## config.mk

```make
export PLATFORM = asap7
export DESIGN_NAME = axi_read_arbiter
export DESIGN_NICKNAME = d
export VERILOG_FILES = /design/src/rtl/axi_read_arbiter.sv
export SDC_FILE = /design/constraint.sdc
export NUM_CORES = 1
export LEC_CHECK = 0
export ABC_CLOCK_PERIOD_IN_PS = 660
export BUFFER_PORTS_ARGS = -buffer_cell BUFx3_ASAP7_75t_R
export CAP_MARGIN = 25
export CORE_MARGIN = 1.2
export CORE_UTILIZATION = 40
export CORNER = BC
export DETAILED_ROUTE_END_ITERATION = 16
export PLACE_DENSITY = 0.76
export SLEW_MARGIN = 10
export SYNTH_ARGS = -nofsm -noshare
export SYNTH_HDL_FRONTEND = slang
export SYNTH_SLANG_ARGS = --single-unit
export TNS_END_PERCENT = 50
```

## constraint.sdc

```tcl
# times in ps, capacitances in fF
create_clock -name CLK -period 660 [get_ports CLK]
set_clock_uncertainty 15 [all_clocks]
set_input_delay 99 -clock CLK [delete_from_list [all_inputs] [get_ports CLK]]
set_output_delay 99 -clock CLK [all_outputs]
set_load 2 [all_outputs]
```

## src/rtl/axi_read_arbiter.sv

```systemverilog
`default_nettype none
// ============================================================================
// Module   : axi_read_arbiter
// Purpose  : N-master AXI read-channel arbiter. Grants AR requests round-robin
//            into a single-entry output register, tags them with {MID, local
//            id}, tracks per-master outstanding reads against a credit limit,
//            and routes R beats back to their master by MID.
// Revision : 1.0 - initial release
// ============================================================================
module axi_read_arbiter #(
   parameter int NUM_MASTERS = 4,
   parameter int ADDR_W      = 32,
   parameter int DATA_W      = 64,
   parameter int LID_W       = 2,
   parameter int MAX_OUTST   = 4,
   localparam int MID_W      = $clog2(NUM_MASTERS),
   localparam int GID_W      = MID_W + LID_W,
   localparam int CNT_W      = $clog2(MAX_OUTST + 1)
) (
   input  logic                          CLK,
   input  logic                          RST,
   // upstream AR
   input  logic [NUM_MASTERS-1:0]        m_arvalid,
   output logic [NUM_MASTERS-1:0]        m_arready,
   input  logic [NUM_MASTERS*ADDR_W-1:0] m_araddr,
   input  logic [NUM_MASTERS*LID_W-1:0]  m_arid,
   input  logic [NUM_MASTERS*4-1:0]      m_arlen,
   input  logic [NUM_MASTERS*3-1:0]      m_arsize,
   input  logic [NUM_MASTERS*2-1:0]      m_arburst,
   // upstream R
   output logic [NUM_MASTERS-1:0]        m_rvalid,
   input  logic [NUM_MASTERS-1:0]        m_rready,
   output logic [DATA_W-1:0]             m_rdata,
   output logic [LID_W-1:0]              m_rid,
   output logic [1:0]                    m_rresp,
   output logic                          m_rlast,
   // downstream AR
   output logic                          s_arvalid,
   input  logic                          s_arready,
   output logic [ADDR_W-1:0]             s_araddr,
   output logic [GID_W-1:0]              s_arid,
   output logic [3:0]                    s_arlen,
   output logic [2:0]                    s_arsize,
   output logic [1:0]                    s_arburst,
   // downstream R
   input  logic                          s_rvalid,
   output logic                          s_rready,
   input  logic [DATA_W-1:0]             s_rdata,
   input  logic [GID_W-1:0]              s_rid,
   input  logic [1:0]                    s_rresp,
   input  logic                          s_rlast,
   // debug / status
   output logic [NUM_MASTERS*CNT_W-1:0]  outst_cnt,
   output logic                          err_bad_mid
);

   typedef enum logic {AR_EMPTY = 1'b0, AR_FULL = 1'b1} ar_state_t;

   ar_state_t                ar_state;
   ar_state_t                ar_state_next;
   logic [MID_W-1:0]         rr_ptr;
   logic [NUM_MASTERS-1:0]   eligible;
   logic [NUM_MASTERS-1:0]   rlast_hs;
   logic                     found;
   logic [MID_W-1:0]         winner;
   logic [MID_W-1:0]         scan_idx;
   logic                     drain;
   logic                     can_load;
   logic                     grant;
   logic [ADDR_W-1:0]        sel_addr;
   logic [LID_W-1:0]         sel_lid;
   logic [3:0]               sel_len;
   logic [2:0]               sel_size;
   logic [1:0]               sel_burst;
   logic [MID_W-1:0]         r_mid;
   logic                     bad_mid;

   assign s_arvalid = (ar_state == AR_FULL);
   assign drain     = (ar_state == AR_FULL) && s_arready;
   assign can_load  = (ar_state == AR_EMPTY) || drain;
   // No grant is visible while reset is held, even though m_arready is combinational.
   assign grant     = can_load && found && !RST;

   // Round-robin search: first eligible master at or after rr_ptr, wrapping.
   always_comb begin
      found    = 1'b0;
      winner   = '0;
      scan_idx = '0;
      for (int k = 0; k < NUM_MASTERS; k++) begin
         scan_idx = MID_W'((int'(rr_ptr) + k) % NUM_MASTERS);
         if (!found && eligible[scan_idx]) begin
            found  = 1'b1;
            winner = scan_idx;
         end
      end
   end

   // Select the winning master's AR payload.
   always_comb begin
      sel_addr  = '0;
      sel_lid   = '0;
      sel_len   = '0;
      sel_size  = '0;
      sel_burst = '0;
      for (int i = 0; i < NUM_MASTERS; i++) begin
         if (winner == MID_W'(i)) begin
            sel_addr  = m_araddr[i*ADDR_W +: ADDR_W];
            sel_lid   = m_arid[i*LID_W +: LID_W];
            sel_len   = m_arlen[i*4 +: 4];
            sel_size  = m_arsize[i*3 +: 3];
            sel_burst = m_arburst[i*2 +: 2];
         end
      end
   end

   // AR output register state.
   always_ff @(posedge CLK or posedge RST) begin
      if (RST) ar_state <= AR_EMPTY;
      else     ar_state <= ar_state_next;
   end

   // AR register next state: fill on grant, empty on drain unless refilled.
   always_comb begin
      ar_state_next = ar_state;
      case (ar_state)
         AR_EMPTY: if (grant)           ar_state_next = AR_FULL;
         AR_FULL:  if (drain && !grant) ar_state_next = AR_EMPTY;
         default:                       ar_state_next = AR_EMPTY;
      endcase
   end

   // AR payload capture; held stable until the register is drained.
   always_ff @(posedge CLK or posedge RST) begin
      if (RST) begin
         s_araddr  <= '0;
         s_arid    <= '0;
         s_arlen   <= '0;
         s_arsize  <= '0;
         s_arburst <= '0;
      end else if (grant) begin
         s_araddr  <= sel_addr;
         s_arid    <= {winner, sel_lid};
         s_arlen   <= sel_len;
         s_arsize  <= sel_size;
         s_arburst <= sel_burst;
      end
   end

   // Round-robin pointer moves past the winner on every grant.
   always_ff @(posedge CLK or posedge RST) begin
      if (RST)        rr_ptr <= '0;
      else if (grant) rr_ptr <= (winner == MID_W'(NUM_MASTERS - 1)) ? '0 : winner + 1'b1;
   end

   // R routing: MID field of the global id selects the master.
   assign r_mid   = s_rid[GID_W-1:LID_W];
   assign m_rid   = s_rid[LID_W-1:0];
   assign m_rdata = s_rdata;
   assign m_rresp = s_rresp;
   assign m_rlast = s_rlast;

   if ((1 << MID_W) > NUM_MASTERS) begin : g_mid_check
      assign bad_mid = (r_mid > MID_W'(NUM_MASTERS - 1));
   end else begin : g_mid_full
      assign bad_mid = 1'b0;
   end

   // Downstream ready follows the addressed master; unknown MIDs are sunk.
   always_comb begin
      s_rready = 1'b1;
      for (int i = 0; i < NUM_MASTERS; i++) begin
         if (r_mid == MID_W'(i)) s_rready = m_rready[i];
      end
   end

   // One pulse per beat dropped for carrying an unknown MID.
   always_ff @(posedge CLK or posedge RST) begin
      if (RST) err_bad_mid <= 1'b0;
      else     err_bad_mid <= s_rvalid && bad_mid;
   end

   for (genvar i = 0; i < NUM_MASTERS; i++) begin : g_master
      logic [CNT_W-1:0] cnt;
      logic             inc;
      logic             dec;

      assign eligible[i] = m_arvalid[i] && (cnt < CNT_W'(MAX_OUTST));
      assign inc         = grant && (winner == MID_W'(i));
      assign m_arready[i] = inc;
      assign m_rvalid[i] = s_rvalid && (r_mid == MID_W'(i));
      assign rlast_hs[i] = m_rvalid[i] && m_rready[i] && s_rlast;
      assign dec         = rlast_hs[i];
      assign outst_cnt[i*CNT_W +: CNT_W] = cnt;

      // Outstanding-read credit counter, saturating at both ends.
      always_ff @(posedge CLK or posedge RST) begin
         if (RST) begin
            cnt <= '0;
         end else if (inc && !dec) begin
            if (cnt < CNT_W'(MAX_OUTST)) cnt <= cnt + 1'b1;
         end else if (dec && !inc) begin
            if (cnt != '0) cnt <= cnt - 1'b1;
         end
      end
   end

endmodule
`default_nettype wire

```

Word-level counts from Yosys, hierarchy flattened:

Cells that the tools add are included.

* register bits: 60
* bits of input ports: 255
* output and inout bits: 137
* word-level logic and storage cells: 169

* add/sub/neg operators: 12
* magnitude comparators: 8
* equal/unequal tests: 10
* multiplexer cells: 60
* bitwise gates (word level): 1
* reductions and logical operators: 67

Operator list (count)
* 32-bit 2-to-1 mux: 4
* 3-bit 2-to-1 mux: 20
* 1-bit logical AND: 35
* 2-bit 2-to-1 mux: 13
* 4-bit 2-to-1 mux: 4
* 2-bit nonzero test: 8
* 1-bit 2-to-1 mux: 14
* 1-bit logical NOT: 13
* 3-bit by 1-bit adder with 3-bit output (second input constant): 4
* 2-bit by 3-bit < comparator with 1-bit output (second input constant): 4
* 3-bit < comparator (second input constant): 4
* 3-bit AND reduction: 4
* 3-bit nonzero test: 4
* 3-bit by 1-bit subtractor with 3-bit output (second input constant): 4
* 1-bit binary-select mux with 2-bit select: 4
* 2-bit equality test (second input constant): 4
* 2-bit inequality test (second input constant): 4
* 2-bit by 1-bit adder with 2-bit output (second input constant): 2
* 2-bit adder (second input constant): 2
* 2-bit by 1-bit equality test with 1-bit output (second input constant): 2
* 2-bit logical NOT: 2
* 1-bit one-hot mux with 2 select lines: 1
* 1-bit logical OR: 1
* 1-bit NOT: 1

Depth between registers and ports, before layout:

Gate-level depths: netlist of run 1.

* depth in word-level cells: 21
* depth in mapped cells: 14
* mapped depth without buffers: 11

Worst setup path before layout of run 1:

Ideal clock, no wire load.

* kind: input -> register
* start point: in m_arvalid[0]
* end point: reg g_master[2].cnt[1]
* setup time: 14.7 ps
* arrival: 364.3 ps
* required time: 630.3 ps
* slack: 265.9 ps
* stages on the path: 13
* buffers on the path: 2
* cells stage by stage: AND4x1 -> AO221x1 -> NOR3x1 -> BUFx6f -> BUFx6f -> AND4x1 -> INVx1 -> FAx1 -> AO21x1 -> AND2x2 -> AO21x1 -> OAI22x1 -> AO21x1

* cells in the longest elaborated chain, start to end: 20
* elaborated cells between the ends (all ways): 35
* those cells by class: 2 x eq/ne; 17 x mux; 16 x reduce/logical

RTL lines
* start: declaration: line 23 `input logic [NUM_MASTERS-1:0] m_arvalid,`
* 1-bit logical AND (*): line 187 `assign eligible[i] = m_arvalid[i] && (cnt < CNT_W'(MAX_OUTST));`
* 1-bit binary-select mux with 2-bit select: line 91 `if (!found && eligible[scan_idx]) begin`
* 1-bit 2-to-1 mux (implied by the code): line 91
* 1-bit 2-to-1 mux: line 91
* 1-bit logical NOT: line 91
* 1-bit logical AND: line 91
* 1-bit 2-to-1 mux: line 91
* 1-bit logical NOT: line 91
* [... 3 more ...]
* 1-bit logical AND: line 91
* 1-bit 2-to-1 mux: line 91
* 1-bit logical AND (2 in a row): line 82 `assign grant = can_load && found && !RST;`
* 1-bit logical AND (*): line 188 `assign inc = grant && (winner == MID_W'(i));`
* 1-bit logical NOT: line 201 `end else if (dec && !inc) begin`
* 1-bit logical AND: line 201
* 2-bit nonzero test (no source line)
* 3-bit AND reduction (no source line)
* end signal: assignment: line 200 `if (cnt < CNT_W'(MAX_OUTST)) cnt <= cnt + 1'b1;`
* end signal: assignment: line 202 `if (cnt != '0) cnt <= cnt - 1'b1;`
* end: declaration: line 183 `logic [CNT_W-1:0] cnt;`

Mark *: on every way between the ends. The rest lies on a longest branch, timed or not. The select of a mux whose other input is x is not followed.
A chain may end at the register's enable or synchronous reset.

Worst setup path in the final report of run 1:

* start point: reg g_master[1].cnt[2]
* end point: reg g_master[2].cnt[1]

* cells in the longest elaborated chain, start to end: 21
* elaborated cells between the ends (all ways): 36
* those cells by class: 1 x order compare; 2 x eq/ne; 17 x mux; 16 x reduce/logical

RTL lines (line)
* start: declaration: 183
* start signal: assignment: 200
* start signal: assignment: 202
* 3-bit < comparator (*): 187
* 1-bit logical AND (*): 187
* 1-bit binary-select mux with 2-bit select: 91
* 1-bit 2-to-1 mux (implied by the code): 91
* 1-bit 2-to-1 mux: 91
* 1-bit logical NOT: 91
* 1-bit logical AND: 91
* 1-bit 2-to-1 mux: 91
* [... 4 more ...]
* 1-bit logical AND: 91
* 1-bit 2-to-1 mux: 91
* 1-bit logical AND (2 in a row): 82
* 1-bit logical AND (*): 188
* 1-bit logical NOT: 201
* 1-bit logical AND: 201
* 2-bit nonzero test (no source line)
* 3-bit AND reduction (no source line)

Marks and branches as above.

==> impl_metrics.env, run 1 <==
export IMPL_start_kind="register"
export IMPL_slew_viol_final=0
export IMPL_worstPathRequired_ps=677
export IMPL_outcome="complete, no violations"
export IMPL_wirelength_mm=2.12
export IMPL_cts_num_sinks=60
export IMPL_rsz0062_at_grt="no"
export IMPL_grt_pass1_vias=6192
export IMPL_synthXorXnorAreaFrac_pct=0
export IMPL_ant_nets=0
export IMPL_postCtsHoldBufs=0
export IMPL_post_dp_cell_area_sq_um=93.4
export IMPL_synth_ff_type="DFFASRHQNx1"
export IMPL_final_cell_area_sq_um=95.4
export IMPL_critPathSlowestCell="NOR3x1"
export IMPL_core_area_sq_um=184
export IMPL_ys_warn_count=1
export IMPL_worst_slew_pin_slew_ps=239
export IMPL_die_y_microns=16.1
export IMPL_timing_final_hold_violations=0
export IMPL_crit_top_cell="AO21x1"
export IMPL_async_flop_share_pct=100
export IMPL_yosysUniqueCellTypes=39
export IMPL_fp_dieW_microns=16.1
export IMPL_area_growth_pct=27.5
export IMPL_crit_arrival_ps=441
export IMPL_max_freq_mhz=2360
export IMPL_leakage_nw=56.7
export IMPL_cts_resized=0
export IMPL_place_inst=927
export IMPL_postSynthAreaPerCell_sq_um=0.118
export IMPL_irDropWorstVdd_mv=1.82
export IMPL_yosysSeqAreaShare_pct=30.4
export IMPL_crit_buf_inv=1
export IMPL_cts_tree="built"
export IMPL_clk_pin_slew_worst_paths_ps=17
export IMPL_setup_tns_ps=0
export IMPL_drt_iter0_markers=160
export IMPL_p_per_area_nw_per_um2=9700
export IMPL_portBuffers=254
export IMPL_grt_overflow_total=0
export IMPL_grt_max_degree=66
export IMPL_crit_type="reg -> reg"
export IMPL_nNetsFinal=1097
export IMPL_antennaDiodeCount=0
export IMPL_hold_class="reg -> reg"
export IMPL_start_util_pct=40.7
export IMPL_maxCapViolCount=0
export IMPL_drc=0
export IMPL_synth_compound_area_share_pct=23.3
export IMPL_num_vias=6848
export IMPL_htreeDepth=3
export IMPL_cts_made_buffers=9
export IMPL_grt_first_pass_wirelength_mm=3.18
export IMPL_syn_instance_count=632
export IMPL_crit_chain="AND2x4 -> AO221x1 -> NOR3x1 -> AND4x1 -> INVx1 -> FAx1 -> AO21x1 -> AND2x2 -> AO21x1 -> OAI22x1 -> AO21x1"
export IMPL_critPathTopFamily="simple AND/OR/NAND/NOR gates"
export IMPL_die_area_sq_um=258
export IMPL_final_common_cell="BUFx3"
export IMPL_synth_area_sq_um=74.8
export IMPL_dp_hpwl_mm=1.62
export IMPL_place_ws_ps=198
export IMPL_setup_ws_ps=236
export IMPL_synth_seq_cells=60
export IMPL_cp_end_kind="register"
export IMPL_max_slew_margin_pct=25.3
export IMPL_drt_pre_antenna_iters=4
export IMPL_gp_congestion=0.567
export IMPL_root_buffer="BUFx4"
export IMPL_synthSimpleGateAreaFrac_pct=27.8
export IMPL_fin_crit_ps=424
export IMPL_stdcell_count=943
export IMPL_viasPerCell=7.26
export IMPL_core_rowCount=50
export IMPL_synth_comb_area_leader="simple AND/OR/NAND/NOR gates"
export IMPL_num_io_pins=392
export IMPL_drive_gt1_share_pct=51.2
export IMPL_cp_max_fo=33
export IMPL_period_share_pct=64.2
export IMPL_grt_usage_pct=9.57
export IMPL_synth_adder_area_share_pct=1.09
export IMPL_most_common_layout_cells="BUFx3 (258), AND3x1 (93), INVx1 (73), DFFASRHQNx1 (60), TIEHIx1 (60)"
export IMPL_cts_setup_buffers=0
export IMPL_clock_path_buffers=2
export IMPL_wl_per_cell_microns=2.25
export IMPL_slowest_delay_ps=74
export IMPL_setup_viol=0
export IMPL_clk_latency_ps=47
[per-layer routing]
layer	routed length (microns)	global-route usage [%]	vias to the layer above	part of all wire [%]
M1	-	-	2476	-
M2	755	21.1	3505	36
M3	911	17.0	573	43
M4	222	2.84	254	10
M5	198	5.45	32	9.3
M6	33	1.50	8	1.6
M7	0	0	-	0
[flip-flops by register name (all words and copies together), names as in the netlist]
register      cells
s_arburst         2
g_master.cnt     12
rr_ptr            2
s_arvalid         1
s_araddr         32
s_arsize          3
s_arid            4
s_arlen           4
[path summary, 6_finish.rpt]
check,slack [ps],endpoint,cells past startpoint,start
max in group asynchronous,498,s_arburst[1],2,RST
setup reg to reg,236,g_master[2].cnt[1],11,g_master[1].cnt[2]
hold / removal,28,s_arvalid,1,s_arvalid
setup / recovery,236,g_master[2].cnt[1],11,g_master[1].cnt[2]
min in group asynchronous,70,s_arvalid,2,RST
hold reg to reg,28,s_arvalid,1,s_arvalid
[layout make-up]
type,count,area (sq um)
inverter,76,3.40
clock inverter,2,0.146
tie,61,2.67
fill,1029,88.3
sequential,60,22.7
clock buffer,14,1.91
tap,100,2.92
timing repair buffer,258,22.6
multi-input combinational,372,39.1
[cells by family (layout without fill, tap and decap cells)]
family                     Yosys count  after routing
buffers and inverters              198            350
adders and majority gates            4              4
DFF                                 60             60
AOI/OAI and AO/OA                  144            144
and+or+nand+nor                    224            224
other                                2             61
[Yosys cell counts, types with 9 or more instances]
library cell	instances	area (sq um)
OR5x1	20	2.33
AO21x1	14	1.22
DFFASRHQNx1	60	22.7
INVx1	74	3.24
NAND2x1	17	1.49
BUFx3	9	0.787
AO221x1	26	3.79
OA22x2	24	3.50
OA21x2	56	5.72
AND3x1	93	8.14
AND2x2	57	4.99
OR3x1	9	0.787
BUFx2	106	7.73
[power by group]
group          internal, W  switching (W)
Clock            0.0000745      0.0000517
Combinational     0.000279       0.000251
Sequential        0.000235      0.0000342
[per-stage QoR]
stage	hold WS, ps	power (W)	util [%]
detailed placement	28.8	0.000803	50.8
CTS	29.0	0.000930	51.9
floorplan	25.5	0.000667	-
finish	28.4	0.000926	51.9
global placement	28.0	0.000800	50.8
global route	30.8	0.000959	51.9
Note: power is estimated with default switching activity, not from simulation.
==> run 2: changes to the inputs <==
--- a/config.mk
+++ b/config.mk
@@ -5,14 +5,15 @@
 export SDC_FILE = /design/constraint.sdc
 export NUM_CORES = 1
 export LEC_CHECK = 0
-export ABC_CLOCK_PERIOD_IN_PS = 660
+export ABC_AREA = 1
+export ABC_CLOCK_PERIOD_IN_PS = 360
 export BUFFER_PORTS_ARGS = -buffer_cell BUFx3_ASAP7_75t_R
 export CAP_MARGIN = 25
 export CORE_MARGIN = 1.2
 export CORE_UTILIZATION = 40
 export CORNER = BC
 export DETAILED_ROUTE_END_ITERATION = 16
-export PLACE_DENSITY = 0.76
+export PLACE_DENSITY = 0.77
 export SLEW_MARGIN = 10
 export SYNTH_ARGS = -nofsm -noshare
 export SYNTH_HDL_FRONTEND = slang
==> constraint.sdc (replaced) <==
# times in ps, capacitances in fF
create_clock -name CLK -period 360 [get_ports CLK]
set_clock_uncertainty 15 [all_clocks]
set_input_delay 54 -clock CLK [delete_from_list [all_inputs] [get_ports CLK]]
set_output_delay 54 -clock CLK [all_outputs]
set_load 2 [all_outputs]
==> run 2 against run 1 <==
Critical path depth unchanged; core utilization increased by 1.5 points; register-to-register slack got worse by 220 ps; cell count increased by 13%; sequential cell count unchanged; first-iteration DRC count decreased by 7.5%; area after synthesis increased by 9.3%; routed wire length increased by 6.5%; largest cell class unchanged; non-clock buffer count increased by 27; setup slack got worse by 230 ps; final area increased by 12%.
==> impl_metrics.env, run 2 <==
export IMPL_clk_latency_ps=47
export IMPL_period_share_pct=97.4
export IMPL_synth_ff_type="DFFASRHQNx1"
export IMPL_ys_warn_count=1
export IMPL_grt_first_pass_wirelength_mm=3.41
export IMPL_synth_area_sq_um=81.8
export IMPL_cts_tree="built"
export IMPL_max_slew_margin_pct=53.7
export IMPL_crit_type="reg -> out"
export IMPL_root_buffer="BUFx4"
export IMPL_core_rowCount=52
export IMPL_grt_overflow_total=0
export IMPL_crit_arrival_ps=282
export IMPL_start_util_pct=41.0
export IMPL_hold_class="in -> reg"
export IMPL_nFillCells=1096
export IMPL_place_ws_ps=17.4
export IMPL_die_area_sq_um=279
export IMPL_grt_max_degree=61
export IMPL_most_common_layout_cells="BUFx3 (279), INVx1 (141), AOI21x1 (75), AND3x1 (67)"
export IMPL_wl_per_cell_microns=2.13
export IMPL_synth_top_cells_by_area="DFFASRHQNx1 (28%), AOI21x1 (11%), BUFx2 (8.3%)"
export IMPL_cts_made_buffers=9
export IMPL_reg_top3="s_araddr: 32 flops, g_master.cnt: 12 flops"
export IMPL_cp_end_kind="primary output"
export IMPL_setup_viol=0
export IMPL_portBuffers=254
export IMPL_antennaDiodeCount=0
export IMPL_timing_final_hold_violations=0
export IMPL_slew_viol_final=0
export IMPL_yosys_top_cells_count="INVx1 (142), BUFx2 (93), AOI21x1 (75), AND3x1 (67), DFFASRHQNx1 (60)"
export IMPL_worst_slew_pin_slew_ps=148
export IMPL_m2_length_microns=850
export IMPL_r2r_worst_path_cells=13
export IMPL_yosysMostFrequentCell="INVx1"
export IMPL_viasPerCell=6.50
export IMPL_largest_register_ff_count=32
export IMPL_setup_ws_ps=9.25
export IMPL_register_area_sq_um=22.7
export IMPL_yosysUniqueCellTypes=33
export IMPL_yosysSeqAreaShare_pct=27.8
export IMPL_maxCapViolCount=0
export IMPL_num_io_pins=392
export IMPL_core_area_sq_um=199
export IMPL_yosys_area_top_type="DFFASRHQNx1"
export IMPL_grt_usage_pct=9.55
export IMPL_holdPathStages=3
export IMPL_wirelength_mm=2.26
export IMPL_dr_wl_m3_microns=940
export IMPL_max_freq_mhz=2850
export IMPL_drive_gt1_share_pct=37.6
export IMPL_cts_num_sinks=60
export IMPL_fin_crit_ps=351
export IMPL_outcome="complete, no violations"
export IMPL_htreeDepth=3
export IMPL_wl_m4_microns=323
export IMPL_cp_max_fo=17
export IMPL_clock_path_buffers=2
export IMPL_start_kind="register"
export IMPL_drc=0
export IMPL_largest_register="s_araddr"
export IMPL_clk_pin_slew_worst_paths_ps=17
export IMPL_num_vias=6893
export IMPL_die_y_microns=16.7
export IMPL_nNetsFinal=1211
export IMPL_drt_iter0_markers=148
export IMPL_final_common_cell="BUFx3"
export IMPL_worstPathRequired_ps=291
export IMPL_netlist_area_leader_share_pct=27.8
export IMPL_syn_instance_count=702
export IMPL_synth_seq_cells=60
export IMPL_drt_pre_antenna_iters=4
export IMPL_async_flop_share_pct=100
export IMPL_grt_pass1_vias=6469
export IMPL_ant_nets=0
export IMPL_dp_hpwl_mm=1.79
export IMPL_multiInputGateArea_sq_um=44.1
export IMPL_area_growth_pct=30.3
export IMPL_postSynthAreaPerCell_sq_um=0.116
export IMPL_fp_dieW_microns=16.7
export IMPL_gp_congestion=0.561
## run 2: changes by cell type after synthesis, sizes merged, moves of 23 or more
| cell | previous run | this run |
|---|---|---|
| AOI21 | 1 | 75 |
| OA22 | 24 | 0 |
| OAI22 | 2 | 32 |
| AND2 | 58 | 30 |
| INV | 76 | 148 |
| OA21 | 56 | 2 |
| NAND2 | 19 | 58 |
| AO221 | 26 | 0 |
| AND3 | 93 | 67 |
| AOI211 | 2 | 27 |
| NOR2 | 4 | 27 |
| OAI21 | 7 | 40 |
## run 2: per-layer routing
metal,track usage (%),share of wire (%)
M7,0,0
M6,0.759,0.53
M5,3.48,5.8
M4,4.69,14
M3,16.2,42
M2,22.5,38
## run 2: logic make-up after synthesis
family	Yosys count	synth area share, %
buffers and inverters	253	18.2
AND/OR/NAND/NOR	192	22.2
AO/OA/AOI/OAI	181	28.7
flip-flops	60	27.8
XOR/XNOR	10	2.00
adder cells (fa/ha/maj)	4	0.999
other	2	0.107
## run 2: layout make-up
| type | count | area share (%) |
|---|---|---|
| clock inverters | 4 | 0.315 |
| multi-input cells | 387 | 41.4 |
| repair buffers | 285 | 23.8 |
| clock buffers | 12 | 1.52 |
| tie cells | 61 | 2.50 |
| inverters | 148 | 6.24 |
| well taps | 104 | 2.85 |
| flip-flops and latches | 60 | 21.3 |
## run 2: repair_timing
| action | CTS | global route |
|---|---|---|
| setup buffers | 3 | 15 |
| endpoints found under the hold margin | 0 | 0 |
| pin swaps | 0 | 4 |
| gates resized for setup | 0 | 4 |
| setup endpoints to repair | 1 | 3 |
| hold buffers | 0 | 0 |
## run 2: critical path: stages, from the launching register on
cell         delay (ps)
DFFASRHQNx1          43
BUFx10               22
AOI21x1              15
INVx1                11
NAND2x1              13
NAND2x2              16
OAI21x1              14
OAI21x1              18
NOR2x2               24
NAND2x2              23
NOR2x2                9
BUFx3                16
## run 2: through the flow
step | area (sq um) | cells | util, % | TNS [ps] | hold WS, ps
CTS | 105 | 1046 | 52.6 | 0 | 2.20
finish | 107 | 1061 | 53.5 | 0 | 3.70
detailed placement | 103 | 1027 | 51.5 | 0 | 30.8
global route | 107 | 1061 | 53.5 | -3.17 | 0.582
global placement | 103 | 1027 | 51.5 | 0 | 30.2
floorplan | 84.4 | 761 | - | 0 | 29.0
## run 2: final timing paths
| check | start | slack (ps) | endpoint |
|---|---|---|---|
| setup / recovery | rr_ptr[0] | 9 | m_arready[1] |
| hold / removal | m_araddr[76] | 4 | s_araddr[12] |
| setup reg to reg | rr_ptr[0] | 18 | s_araddr[19] |
| hold reg to reg | g_master[1].cnt[0] | 32 | g_master[1].cnt[0] |
| max in group asynchronous | RST | 287 | s_arid[2] |
| min in group asynchronous | RST | 15 | s_araddr[6] |
Power of run 2 is left out: the tool's default activity adds up to more than one toggle a clock period on the data nets, which glitch-free logic cannot reach.
